===== config.mk =====
export PLATFORM = ihp-sg13g2
export DESIGN_NAME = reciprocal_unit_core
export DESIGN_NICKNAME = d
export VERILOG_FILES = /design/src/rtl/reciprocal_unit_core.sv
export SDC_FILE = /design/constraint.sdc
export NUM_CORES = 1
export LEC_CHECK = 0
export BUFFER_PORTS_ARGS = -buffer_cell sg13g2_buf_2
export CAP_MARGIN = 0
export CORE_ASPECT_RATIO = 0.9
export CORE_UTILIZATION = 40
export CTS_CLUSTER_DIAMETER = 100
export DETAILED_ROUTE_END_ITERATION = 8
export GPL_TIMING_DRIVEN = 0
export PLACE_DENSITY_LB_ADDON = 0.05
export SYNTH_ARGS = -nofsm -noshare
export SYNTH_HDL_FRONTEND = slang
export SYNTH_SLANG_ARGS = --single-unit

===== constraint.sdc =====
create_clock -name clk -period 2.1 [get_ports clk]
set_input_delay 0 -clock clk [delete_from_list [all_inputs] [get_ports clk]]
set_output_delay 0 -clock clk [all_outputs]
set_load 0.02 [all_outputs]

===== src/rtl/reciprocal_unit_core.sv =====
// Fixed-latency reciprocal: trunc(2^24 / X_in) by a bit-serial restoring divider
// working on |X_in|, with sign restore and symmetric saturation on the way out.
module reciprocal_unit_core #(
  parameter int INPUT_X_WIDTH   = 24,
  parameter int DIVISOR_WIDTH   = 24,
  parameter int QUOTIENT_WIDTH  = 24,
  parameter int FINAL_OUT_WIDTH = 24
) (
  input  logic                              clk,
  input  logic                              rst,
  input  logic signed [INPUT_X_WIDTH-1:0]   X_in,
  input  logic                              valid_in,
  output logic signed [FINAL_OUT_WIDTH-1:0] reciprocal_out,
  output logic                              valid_out
);

  // The dividend 2^QUOTIENT_WIDTH has QUOTIENT_WIDTH+1 bits, one quotient bit each.
  localparam int NUM_ITER = QUOTIENT_WIDTH + 1;
  localparam int CNT_W    = $clog2(NUM_ITER + 1);
  localparam logic [CNT_W-1:0]           LAST_ITER = CNT_W'(NUM_ITER - 1);
  localparam logic [FINAL_OUT_WIDTH-1:0] SAT_MAG   = {1'b0, {(FINAL_OUT_WIDTH-1){1'b1}}};

  typedef enum logic [1:0] {
    IDLE   = 2'd0,
    DIVIDE = 2'd1,
    DONE   = 2'd2
  } state_t;

  state_t                     state_q, state_d;
  logic                       sign_q;
  logic [DIVISOR_WIDTH-1:0]   divisor_q;
  logic [DIVISOR_WIDTH-1:0]   rem_q;
  logic [NUM_ITER-1:0]        quo_q;
  logic [CNT_W-1:0]           count_q;

  logic [INPUT_X_WIDTH-1:0]   x_bits;
  logic [INPUT_X_WIDTH-1:0]   x_mag;
  logic [DIVISOR_WIDTH:0]     rem_shift;
  logic                       rem_ge;
  logic [DIVISOR_WIDTH-1:0]   rem_sub;
  logic                       quo_sat;
  logic [FINAL_OUT_WIDTH-1:0] mag_out;
  logic [FINAL_OUT_WIDTH-1:0] result;

  // NOTE: every combinational output gets a default before the case, so no path
  // leaves a signal unassigned and no latch is inferred.
  always_comb begin
    state_d = state_q;
    unique case (state_q)
      IDLE:    if (valid_in) state_d = DIVIDE;
      DIVIDE:  if (count_q == LAST_ITER) state_d = DONE;
      DONE:    state_d = IDLE;
      default: state_d = IDLE;
    endcase
  end

  always_comb begin
    x_bits = X_in;
    x_mag  = x_bits[INPUT_X_WIDTH-1] ? (~x_bits + {{(INPUT_X_WIDTH-1){1'b0}}, 1'b1}) : x_bits;

    // Only the dividend MSB is set, so the bit shifted in is 1 on the first step only.
    rem_shift = {rem_q, (count_q == '0)};
    rem_ge    = rem_shift >= {1'b0, divisor_q};
    // The difference is below the divisor, so dropping the top bit is exact.
    rem_sub   = rem_shift[DIVISOR_WIDTH-1:0] - divisor_q;

    // A zero divisor yields an all-ones quotient, which lands on +max here.
    quo_sat = quo_q > NUM_ITER'(SAT_MAG);
    mag_out = quo_sat ? SAT_MAG : FINAL_OUT_WIDTH'(quo_q);
    result  = sign_q ? (~mag_out + {{(FINAL_OUT_WIDTH-1){1'b0}}, 1'b1}) : mag_out;
  end

  // NOTE: sequential state uses non-blocking assignments so every register
  // samples the pre-edge values regardless of statement order.
  always_ff @(posedge clk) begin
    if (rst) begin
      state_q        <= IDLE;
      sign_q         <= 1'b0;
      divisor_q      <= '0;
      rem_q          <= '0;
      quo_q          <= '0;
      count_q        <= '0;
      reciprocal_out <= '0;
      valid_out      <= 1'b0;
    end else begin
      state_q   <= state_d;
      valid_out <= 1'b0;
      unique case (state_q)
        IDLE: begin
          if (valid_in) begin
            sign_q    <= x_bits[INPUT_X_WIDTH-1];
            divisor_q <= DIVISOR_WIDTH'(x_mag);
            rem_q     <= '0;
            quo_q     <= '0;
            count_q   <= '0;
          end
        end
        DIVIDE: begin
          rem_q   <= rem_ge ? rem_sub : rem_shift[DIVISOR_WIDTH-1:0];
          quo_q   <= {quo_q[NUM_ITER-2:0], rem_ge};
          count_q <= count_q + CNT_W'(1);
        end
        DONE: begin
          reciprocal_out <= result;
          valid_out      <= 1'b1;
        end
        default: ;
      endcase
    end
  end

endmodule


; After elaboration in Yosys (flattened, before gate mapping)
; Index checks and enable logic that the tools add are counted.
; Widths: inputs -> output; s select.
[classes]
mux = 14
n_eq_ne = 5
addsub = 4
bitwise_logic = 2
magnitude_cmp = 2
reduce_logical = 6
[op_table]
columns = op, n
row1 = $mux 24, 5
row2 = $pmux 25 s2, 1
row3 = $add 24x1->24 const B, 2
row4 = $not 24->24, 2
row5 = $pmux 24 s2, 1
row6 = $ge 25x24->1, 1
row7 = $gt 25x23->1 const B, 1
row8 = $mux 25, 1
row9 = $sub 24x24->24, 1
row10 = $pmux 5 s2, 1
row11 = $reduce_and 2->1, 3
row12 = $add 5x1->5 const B, 1
row13 = $eq 5x5->1 const B, 1
row14 = $logic_not 5->1, 1
row15 = $mux 5, 1
row16 = $mux 2, 2
row17 = $ne 2x2->1 const B, 2
row18 = $pmux 2 s2, 1
row19 = $eq 2x1->1 const B, 1
row20 = $eq 2x2->1 const B, 1
row21 = $logic_not 2->1, 1
row22 = $reduce_bool 2->1, 1
row23 = $mux 1, 1
[word_totals]
out_inout_bits = 25
regBits = 106

; Logic depth before layout (Yosys ltp)
; Gate-level depths: netlist of the first run.
[logic_depth]
word_depth = 5
ltp_mapped = 15
ltp_nobuf = 11

; Worst setup path after synthesis of the first run
; No wires, ideal clock.
[synth_path]
kind = flip-flop to flip-flop
startpoint = register quo_q[0]
endpoint = register reciprocal_out[22]
path_stages_with_launch = 16
arrival_ns = 1.770
path_slack_ns = 0.208
synth_period_minus_slack_ns = 1.892
n_path_buf = 4
required_time_ns = 1.978
setup_ns = 0.122
path_cell_list = dfrbpq_1 -> buf_8 -> nor4_2 -> nand4_1 -> buf_4 -> nor4_2 -> and3_1 -> buf_2 -> nand3_1 -> or3_1 -> buf_4 -> nor3_2 -> o21ai_1 -> a221oi_1 -> a21oi_1 -> nor2_1
[synth_via]
elab_chain_len = 5
[synth_lines]
columns = element, line_no
row1 = start: declaration, 33  ; logic [NUM_ITER-1:0] quo_q;
row2 = start signal: assignment, 100  ; quo_q <= {quo_q[NUM_ITER-2:0], rem_ge};
row3 = $gt 25x23->1, 68  ; quo_sat = quo_q > NUM_ITER'(SAT_MAG);
row4 = $mux 24 *, 69  ; mag_out = quo_sat ? SAT_MAG : FINAL_OUT_WIDTH'(quo_q);
row5 = $not 24->24, 70  ; result = sign_q ? (~mag_out + {{(FINAL_OUT_WIDTH-1){1'b0}}, 1'b1}) : mag_out;
row6 = $add 24x1->24, 70
row7 = $mux 24 *, 70
row8 = end signal: assignment, 104  ; reciprocal_out <= result;
row9 = end: declaration, 13  ; output logic signed [FINAL_OUT_WIDTH-1:0] reciprocal_out,
; Mark *: on every way between the ends. The rest lies on a longest branch, timed or not.
; A chain may end at the register's enable or synchronous reset.

; Worst setup path in the final report of the first run
[layout_path]
startpoint = register count_q[2]
endpoint = register rem_q[21]
[layout_via]
elab_chain_len = 4
word_cells_on_any_way = 5
classes_between = add/sub (1) / order compare (1) / mux (2) / reduce/logical (1)
[layout_lines]
columns = element, line_no
row1 = start: declaration, 34  ; logic [CNT_W-1:0] count_q;
row2 = start signal: assignment, 101  ; count_q <= count_q + CNT_W'(1);
row3 = $logic_not 5->1 *, 62  ; rem_shift = {rem_q, (count_q == '0)};
row4 = $sub 24x24->24 / $ge 25x24->1 (equally long branches), "65, 63"
row5 = $mux 24 *, 99  ; rem_q <= rem_ge ? rem_sub : rem_shift[DIVISOR_WIDTH-1:0];
row6 = $pmux 24 s2 *, 88  ; unique case (state_q)
row7 = end signal: assignment, 99
row8 = end: declaration, 32  ; logic [DIVISOR_WIDTH-1:0] rem_q;
; Marks and branches as above.

==> results of run 1 <==
==> area by class of cell <==
| type | count | area, um^2 |
|---|---|---|
| clock inverters | 6 | 32.7 |
| repair buffers | 167 | 1610 |
| flip-flops and latches | 106 | 5200 |
| plain buffers | 71 | 577 |
| inverters | 73 | 397 |
| clock buffers | 17 | 749 |
| fillers | 1909 | 15400 |
| tie cells | 106 | 769 |
| multi-input cells | 657 | 6560 |
==> cell families (layout without fill, tap and decap cells) <==
logic type | Yosys count | in the layout | synth area share, %
simple gates | 345 | 345 | 23.5
compound gates | 241 | 241 | 19.1
buf+inv | 156 | 334 | 8.79
flops | 106 | 106 | 40.5
xor+xnor | 70 | 70 | 7.93
other cells | 1 | 106 | 0.0566
mux | 1 | 1 | 0.142
==> state kept, by name, indices dropped and copies added, names as in the netlist <==
| name | cells |
|---|---|
| quo_q | 25 |
| state_q | 2 |
| count_q | 5 |
| divisor_q | 24 |
| reciprocal_out | 24 |
| rem_q | 24 |
| sign_q | 1 |
| valid_out | 1 |
==> metal layers <==
layer	track usage [%]	up-vias
Metal1	-	3635
Metal2	22.2	3119
Metal3	14.2	157
Metal4	0.309	2
Metal5	0	-
==> critical path, stage by stage (launching register included) <==
cell and delay, ns:
dfrbpq_2 0.19, nor3_2 0.12, buf_2 0.12, a21oi_2 0.07, a22oi_1 0.13, nand3_1 0.15, buf_4 0.13, a221oi_1 0.19
a221oi_1 0.15, nor4_2 0.20, nor2_1 0.07, o21ai_1 0.18, a22oi_1 0.11, or4_1 0.20
==> stage by stage <==
stage	instance area (um^2)	util [%]	total power [uW]	instances	TNS [ns]
floorplan	13600	-	3720	1025	0
global placement	14000	44.8	3960	1074	-2.08
detailed placement	14300	45.7	4000	1114	-4.78
CTS	15800	50.5	5910	1201	0
global route	15900	50.8	6160	1203	-2.38
finish	15900	50.8	5900	1203	-0.0221
==> power groups by stage <==
stage	combinational (uW)	clock (uW)	sequential (uW)
5_1_grt	1370	1880	2910
2_1_floorplan	819	0	2900
4_1_cts	1220	1810	2890
6_report	1240	1760	2900
3_3_place_gp	1050	0	2910
3_5_place_dp	1090	0	2910
==> timing repair <==
action,CTS,global route
endpoints found under the setup margin,22,46
hold buffers,23,0
setup buffers,49,19
pin swaps,25,34
gates resized for setup,21,17
endpoints found under the hold margin,23,0
==> path summary, 6_finish.rpt <==
path	startpoint	endpoint	cells past startpoint
min	valid_in	state_q[0]	3
max	count_q[2]	rem_q[21]	13
max reg2reg	count_q[2]	rem_q[21]	13
min reg2reg	reciprocal_out[18]	reciprocal_out[18]	2
==> layout by cell type, fill, tap and decap left out, types with 6 or more instances in the layout <==
master,instances
a21o_1,20
a21oi_1,60
a21oi_2,6
a221oi_1,18
a22oi_1,39
and2_1,13
buf_1,149
buf_16,17
buf_2,56
buf_8,6
dfrbpq_1,100
dfrbpq_2,6
dlygate4sd3_1,23
inv_1,79
nand2_1,86
nand2b_1,22
nand3_1,22
nand4_1,7
nor2_1,89
nor2_2,6
nor2b_1,23
nor3_1,34
nor4_2,8
o21ai_1,97
or2_1,8
tiehi,106
xnor2_1,50
xor2_1,20
==> reports/summary.txt, run 1 <==
Crit end category: flip-flop
CTS Root Cell: buf_8
Max-fanout violation count: 1
Via count: 6,913
Pint: 4540 uW
Leak: 1.03 uW
Row count: 44
All-layer global routing usage: 8.94%
Clock skew: 0.00437 ns
Antenna-violating nets left: 0
Max H-tree Level: 4
Failing checks: max-fanout violations, negative setup slack
Layout area overhead: 24.1%
Top Layer Used: Metal5
Drt pass-1 iters: 4
Final Cycle Share: 101%
Final setup margin: -0.0221 ns
N_diodes: 0
Cell count after synthesis: 920
CTS tree: built
Clock buffer depth: 2
Die Ht: 205 um
Synthesized cell area: 12,800 um^2
Power Density: 371 nW/um^2
DRC violations left: 0
Final Hold Viols: 0
Synth top area share: 40.5%
Initial Utilization: 40.9%
# Taps: 0
Vias per cell: 5.75
Setup CP Type: reg -> reg
Metal2 WL: 15,700 um
Port buffer count: 49
Post-DP HPWL: 23,100 um
Sequential Power Share: 49.2%
Top cells by count, synth: dfrbpq_1 (106), o21ai_1 (97), nor2_1 (94)
First-pass GRT wire length: 46,700 um
Max cap viols: 0
Clock Power Share: 29.8%
Total Wirelength: 30,300 um
CP Launch Type: flip-flop
RSZ-0062 raised after global routing: true
Net switching power: 1350 uW
Fmax: 471 MHz
Min-delay worst type: in -> reg
Fraction of layout cells with a size suffix above 1: 9.89%
Die area: 45,800 um^2
Avg WL per Cell: 25.2 um
Hold Slack: 0.0113 ns
Status: complete, but fails checks
Yosys Warn Count: 1
CP arrival: 2.30 ns
Top_reg_cell synth: dfrbpq_1
Rel. slew slack: 86.6%
Largest net degree at the start of global routing: 17
Tmin final: 2.12 ns
Nets: 1,226
Clk slew on worst S/H paths: 0.03 ns
Cell with the most instances after synthesis: dfrbpq_1
Routed Metal4 length: 1170 um
Crit Path Max Fanout: 5
Final-report max-slew violation count: 0
CTS Sinks: 106
Cts bufs inserted: 17
Slew @ Worst Pin: 0.336 ns
Initial antenna violation count: 0
Vias in the first global route: 6,919
Setup-failing EPs final: 1
Flop2flop setup slack: -0.02 ns
Gr ovfl total: 0
Seq/Total Area, Yosys: 40.5%
Placer Congestion: 0.467
Peak VDD IR: 4.80 mV
Sw frac: 22.9%
Synth cell types: 35
FF+latch count, synth: 106
Worst EP required: 2.28 ns
Starting DRT DRC Count: 335
Top cells by area, synth: dfrbpq_1 (41%), o21ai_1 (6.9%), xnor2_1 (5.7%)
Combinational Power Share: 21.0%
Avg Cell Area, Syn: 13.9 um^2
Routed wl Metal3: 13,300 um
Worst skew pair latency: 0.30 ns
Core area: 31,300 um^2
Synth area leader: dfrbpq_1
Pre-CTS setup slack: -0.302 ns
Top-Level Pins: 52
Die width: 224 um
Note: power is estimated with default switching activity, not from simulation.
==> inputs of run 2 (changes only) <==
==> constraint.sdc (replaced) <==
create_clock -name clk -period 2 [get_ports clk]
set_input_delay 0 -clock clk [delete_from_list [all_inputs] [get_ports clk]]
set_output_delay 0 -clock clk [all_outputs]
set_load 0.02 [all_outputs]
==> reports/summary.txt, run 2 (synthesis gave the netlist of run 1 again) <==
Final-report max-slew violation count: 0 (unchanged)
Crit. path cell count: 17 (was 13)
Initial antenna violation count: 0 (unchanged)
Antenna-violating nets left: 0 (unchanged)
CP max stage delay: 0.19 ns (was 0.20 ns)
Fraction of layout cells with a size suffix above 1: 10.7% (was 9.89%)
Max H-tree Level: 4 (unchanged)
Design area: 16,000 um^2 (was 15,900 um^2)
Commonest non-fill, non-tap cell in the layout: buf_1 (unchanged)
Row count: 44 (unchanged)
Clock skew: 0.00518 ns (was 0.00437 ns)
Max cap viols: 0 (unchanged)
CP delay by family, top: compound AO/OA/AOI/OAI gates (unchanged)
Max reg flops: 25 (unchanged)
Post-DP HPWL: 23,100 um (unchanged)
Cts bufs inserted: 17 (unchanged)
Gr ovfl total: 0 (unchanged)
Drt pass-1 iters: 4 (unchanged)
CP Launch Type: flip-flop (unchanged)
Util after Layout: 51.2% (was 50.8%)
Final setup margin: -0.118 ns (was -0.0221 ns)
Vias in the first global route: 6,950 (was 6,919)
Tmin final: 2.12 ns (about the same)
Placed Area: 14,300 um^2 (unchanged)
Buf+Inv Stages, Crit Path: 6 (was 2)
Most frequent cells in the layout: buf_1 (154), tiehi (106), dfrbpq_1 (99) (was buf_1 (149), tiehi (106), dfrbpq_1 (100))
First-pass GRT wire length: 47,000 um (was 46,700 um)
Starting DRT DRC Count: 289 (was 335)
# Taps: 0 (unchanged)
Initial Utilization: 40.9% (unchanged)
Leak: 1.03 uW (about the same)
Clk slew on worst S/H paths: 0.03 ns (about the same)
Die area: 45,800 um^2 (unchanged)
Crit end category: flip-flop (unchanged)
Top-Level Pins: 52 (unchanged)
Avg WL per Cell: 25.2 um (about the same)
Vias per cell: 5.74 (was 5.75)
Largest net degree at the start of global routing: 17 (unchanged)
RSZ-0062 raised after global routing: true (unchanged)
Die Ht: 205 um (unchanged)
Failing checks: max-fanout violations, negative setup slack (unchanged)
Port buffer count: 49 (unchanged)
Total Wirelength: 30,500 um (was 30,300 um)
Min-delay worst type: in -> reg (unchanged)
Core area: 31,300 um^2 (unchanged)
DRC violations left: 0 (unchanged)
Max-fanout violation count: 1 (unchanged)
Worst EP required: 2.17 ns (was 2.28 ns)
Rel. slew slack: 86.6% (about the same)
CTS Root Cell: buf_8 (unchanged)
CP Cell Sequence: nor3_2 > buf_2 > a21oi_2 > a22oi_1 > nand3_1 > buf_4 > buf_1 > a21o_1 > a21oi_2 > a22oi_1 > buf_1 > a21oi_2 > buf_8 > buf_16 > o21ai_1 > xor2_1 > o21ai_1 (was nor3_2 > buf_2 > a21oi_2 > a22oi_1 > nand3_1 > buf_4 > a221oi_1 > a221oi_1 > nor4_2 > nor2_1 > o21ai_1 > a22oi_1 > or4_1)
Largest reg by FF count: quo_q (unchanged)
Hold Path Depth: 5 (was 3)
R2r worst-path depth: 17 (was 13)
Setup CP Type: reg -> reg (unchanged)
Worst skew pair latency: 0.30 ns (about the same)
Clock buffer depth: 2 (unchanged)
Peak VDD IR: 5.18 mV (was 4.80 mV)
Placer Congestion: 0.467 (unchanged)
Slowest-stage cell, CP: dfrbpq_2 (was nor4_2)
CTS tree: built (unchanged)
CTS Sinks: 106 (unchanged)
Status: complete, but fails checks (unchanged)
Power Density: 395 nW/um^2 (was 371 nW/um^2)
Die width: 224 um (unchanged)
Layout area overhead: 25.1% (was 24.1%)
All-layer global routing usage: 9.01% (was 8.94%)
Nets: 1,233 (was 1,226)
Setup-failing EPs final: 15 (was 1)
Slew @ Worst Pin: 0.336 ns (about the same)
Crit path top cell by count: a21oi_2
Via count: 6,943 (was 6,913)
Final Hold Viols: 0 (unchanged)
CP arrival: 2.29 ns (was 2.30 ns)
Crit Path Max Fanout: 8 (was 5)
Final Cycle Share: 106% (was 101%)
N_diodes: 0 (unchanged)
Setup_tns: -1.22 ns (was -0.0221 ns)
Fmax: 472 MHz (was 471 MHz)
Hold Slack: 0.0392 ns (was 0.0113 ns)
-- run 2: cell types whose count changed in the layout (fill, tap and decap cells not counted), sizes merged --
cell | before | now
buf | 232 | 240
dlygate4sd3 | 23 | 22
-- run 2: cell type report --
class                      instances  area (um^2)
timing repair buffer             177         1710
fill                            1901        15300
multi-input combinational        657         6610
buffer                            68          553
inverter                          73          397
sequential                       106         5210
tie                              106          769
clock inverter                     6         32.7
clock buffer                      17          749
-- run 2: worst register-to-register path, delay by kind of cell (launching register included) --
family,cells,stage delay (ns)
xor+xnor,1,0.12
compound gates,8,0.83
buf+inv,6,0.60
flops,1,0.19
simple gates,2,0.26
-- run 2: path summary, 6_finish.rpt --
path	slack, ns	start	to
setup reg to reg	-0.12	count_q[2]	rem_q[2]
setup / recovery	-0.12	count_q[2]	rem_q[2]
hold / removal	0.04	X_in[16]	divisor_q[16]
hold reg to reg	0.29	reciprocal_out[18]	reciprocal_out[18]
-- run 2: per-stage QoR --
step	setup slack, ns	total power (uW)	instances
2_1_floorplan	0.108	3900	1025
3_3_place_gp	-0.308	4160	1074
3_5_place_dp	-0.402	4200	1114
4_1_cts	-0.115	6210	1208
5_1_grt	-0.332	6610	1210
6_report	-0.118	6330	1210
-- run 2: metal layers --
metal,GRT usage (%),up-vias,wire length (um)
Metal1,-,3654,-
Metal3,14.2,166,13300
Metal2,22.4,3120,15900
Metal4,0.309,3,1190
Metal5,0,-,36
-- run 2: power by group --
part / internal (uW) / switching [uW]
Sequential: 2990 / 56.8
Combinational: 668 / 761
Clock: 1210 / 641
-- run 2: what timing repair did --
item                                    CTS  global route
setup buffers                            57            22
resized for setup                        22            28
endpoints found under the hold margin    23             0
endpoints found under the setup margin   29            49
pin swaps                                34            42
hold buffers                             22             0
==> inputs of run 3 (changes only) <==
--- a/config.mk
+++ b/config.mk
@@ -16,3 +16,4 @@
 export SYNTH_ARGS = -nofsm -noshare
 export SYNTH_HDL_FRONTEND = slang
 export SYNTH_SLANG_ARGS = --single-unit
+export TNS_END_PERCENT = 10
==> reports/summary.txt, run 3 (synthesis gave the netlist of run 1 again) <==
Sw frac: 23.0% (was 23.1%)
Nets: 1,215 (was 1,233)
Row count: 44 (unchanged)
Placer Congestion: 0.467 (unchanged)
Commonest non-fill, non-tap cell in the layout: buf_1 (unchanged)
Sequential Power Share: 49.1% (was 48.2%)
RSZ-0062 raised after global routing: true (unchanged)
Max cap viols: 0 (unchanged)
CTS Root Cell: buf_8 (unchanged)
Die width: 224 um (unchanged)
Largest net degree at the start of global routing: 17 (unchanged)
Fraction of layout cells with a size suffix above 1: 9.98% (was 10.7%)
Routed Metal4 length: 1160 um (was 1190 um)
Antenna-violating nets left: 0 (unchanged)
Design area: 15,800 um^2 (was 16,000 um^2)
Hold Path Depth: 5 (unchanged)
Final Hold Viols: 0 (unchanged)
Gr ovfl total: 0 (unchanged)
Clock skew: 0.00452 ns (was 0.00518 ns)
Worst skew pair latency: 0.30 ns (about the same)
CP Launch Type: flip-flop (unchanged)
CTS tree: built (unchanged)
CTS Sinks: 106 (unchanged)
Setup-failing EPs final: 16 (was 15)
Clk slew on worst S/H paths: 0.03 ns (about the same)
# Taps: 0 (unchanged)
Final total power: 6190 uW (was 6330 uW)
Pre-CTS setup slack: -0.402 ns (unchanged)
Cts bufs inserted: 17 (unchanged)
Fin cells: 1,192 (was 1,210)
Starting DRT DRC Count: 335 (was 289)
Vias per cell: 5.78 (was 5.74)
DRC violations left: 0 (unchanged)
First-pass GRT wire length: 46,800 um (was 47,000 um)
Clock buffer depth: 2 (unchanged)
Reg2reg end: rem_q[21] (was rem_q[2])
CP arrival: 2.32 ns (was 2.29 ns)
Power Density: 392 nW/um^2 (was 395 nW/um^2)
Failing checks: max-fanout violations, negative setup slack (unchanged)
Leak: 1.03 uW (about the same)
Min-delay worst type: in -> reg (unchanged)
Status: complete, but fails checks (unchanged)
Pint: 4770 uW (was 4870 uW)
Core area: 31,300 um^2 (unchanged)
Final-report max-slew violation count: 0 (unchanged)
Worst hold start: X_in[1] (was X_in[16])
Most frequent cells in the layout: buf_1 (137), tiehi (106), dfrbpq_1 (99) (was buf_1 (154), tiehi (106), dfrbpq_1 (99))
Fmax: 467 MHz (was 472 MHz)
Final Cycle Share: 107% (was 106%)
Post-DP HPWL: 23,100 um (unchanged)
Final setup margin: -0.141 ns (was -0.118 ns)
Clock Power Share: 29.9% (was 29.2%)
Total Wirelength: 30,200 um (was 30,500 um)
Tmin final: 2.14 ns (was 2.12 ns)
Placed Area: 14,300 um^2 (unchanged)
Routed wl Metal3: 13,300 um (about the same)
All-layer global routing usage: 8.96% (was 9.01%)
Max H-tree Level: 4 (unchanged)
Worst EP required: 2.18 ns (was 2.17 ns)
R2r worst-path depth: 14 (was 17)
Drt pass-1 iters: 4 (unchanged)
Layout area overhead: 23.2% (was 25.1%)
Combinational Power Share: 21.0% (was 22.6%)
Top-Level Pins: 52 (unchanged)
Placed Cells: 1,114 (unchanged)
Reg2Reg Launch Point: count_q[2] (unchanged)
Avg WL per Cell: 25.4 um (was 25.2 um)
Peak VDD IR: 14.4 mV (was 5.18 mV)
Via count: 6,893 (was 6,943)
Setup CP Type: reg -> reg (unchanged)
Flop2flop setup slack: -0.14 ns (was -0.12 ns)
Net switching power: 1420 uW (was 1460 uW)
Largest reg by FF count: quo_q (unchanged)
Crit end category: flip-flop (unchanged)
WHS Endpoint: divisor_q[2] (was divisor_q[16])
Slew @ Worst Pin: 0.360 ns (was 0.336 ns)
Metal2 WL: 15,700 um (was 15,900 um)
Crit Path Max Fanout: 5 (was 8)
Port buffer count: 49 (unchanged)
N_diodes: 0 (unchanged)
Hold Slack: 0.0342 ns (was 0.0392 ns)
Max reg flops: 25 (unchanged)
Initial antenna violation count: 0 (unchanged)
Initial Utilization: 40.9% (unchanged)
Die Ht: 205 um (unchanged)
Die area: 45,800 um^2 (unchanged)
Vias in the first global route: 6,916 (was 6,950)
Max-fanout violation count: 1 (unchanged)
Rel. slew slack: 85.6% (was 86.6%)
run 3: worst max path at each step:
stage	start	end	slack [ns]
floorplan	quo_q[0]	reciprocal_out[22]	0.11
global placement	count_q[0]	rem_q[21]	-0.31
detailed placement	count_q[0]	rem_q[3]	-0.40
CTS	count_q[1]	rem_q[20]	-0.12
global route	count_q[0]	rem_q[21]	-0.33
finish	count_q[2]	rem_q[21]	-0.14
run 3: per-stage QoR:
step           utilization, %  setup TNS (ns)
2_1_floorplan               -               0
3_3_place_gp             44.8           -4.98
3_5_place_dp             45.7           -7.62
4_1_cts                  50.4           -1.05
5_1_grt                  50.4           -5.47
6_report                 50.4           -1.04
run 3: power by group through the flow:
stage / logic [uW] / registers, uW / clock network [uW]
after floorplan: 860 / 3040 / 0
after global placement: 1100 / 3050 / 0
after detailed placement: 1140 / 3060 / 0
after CTS: 1270 / 3030 / 1900
after global routing: 1440 / 3050 / 1970
final: 1300 / 3040 / 1850
run 3: per-layer routing:
metal,vias up,part of all wire [%],GRT usage (%)
Metal5,-,0.12,0
Metal4,2,3.8,0.309
Metal3,175,44,14.2
Metal2,3103,52,22.3
Metal1,3613,-,-
run 3: layout make-up:
cell class | instances | area [um^2]
Buffer | 75 | 633
Clock inverter | 6 | 32.7
Clock buffer | 17 | 749
Fill cell | 1919 | 15500
Multi-Input combinational cell | 657 | 6560
Timing Repair Buffer | 152 | 1440
Sequential cell | 106 | 5210
Inverter | 73 | 397
Tie cell | 106 | 769
run 3: timing repair:
action                                  in CTS  in global routing
hold buffers                                22                  0
setup buffers                               44                  6
hold endpoints to repair                    23                  0
endpoints found under the setup margin      29                 48
pin swaps                                   27                 13
resized for setup                           24                 11
run 3: critical path, cell delays in order, from the launching register on:
cell      delay (ns)
dfrbpq_2        0.19
nor3_2          0.12
buf_2           0.12
a21oi_2         0.07
a22oi_1         0.14
nand3_1         0.15
buf_4           0.12
a221oi_1        0.18
a221oi_1        0.14
nor4_2          0.17
buf_1           0.10
nor2_1          0.04
o21ai_1         0.16
a22oi_1         0.11
or4_1           0.20
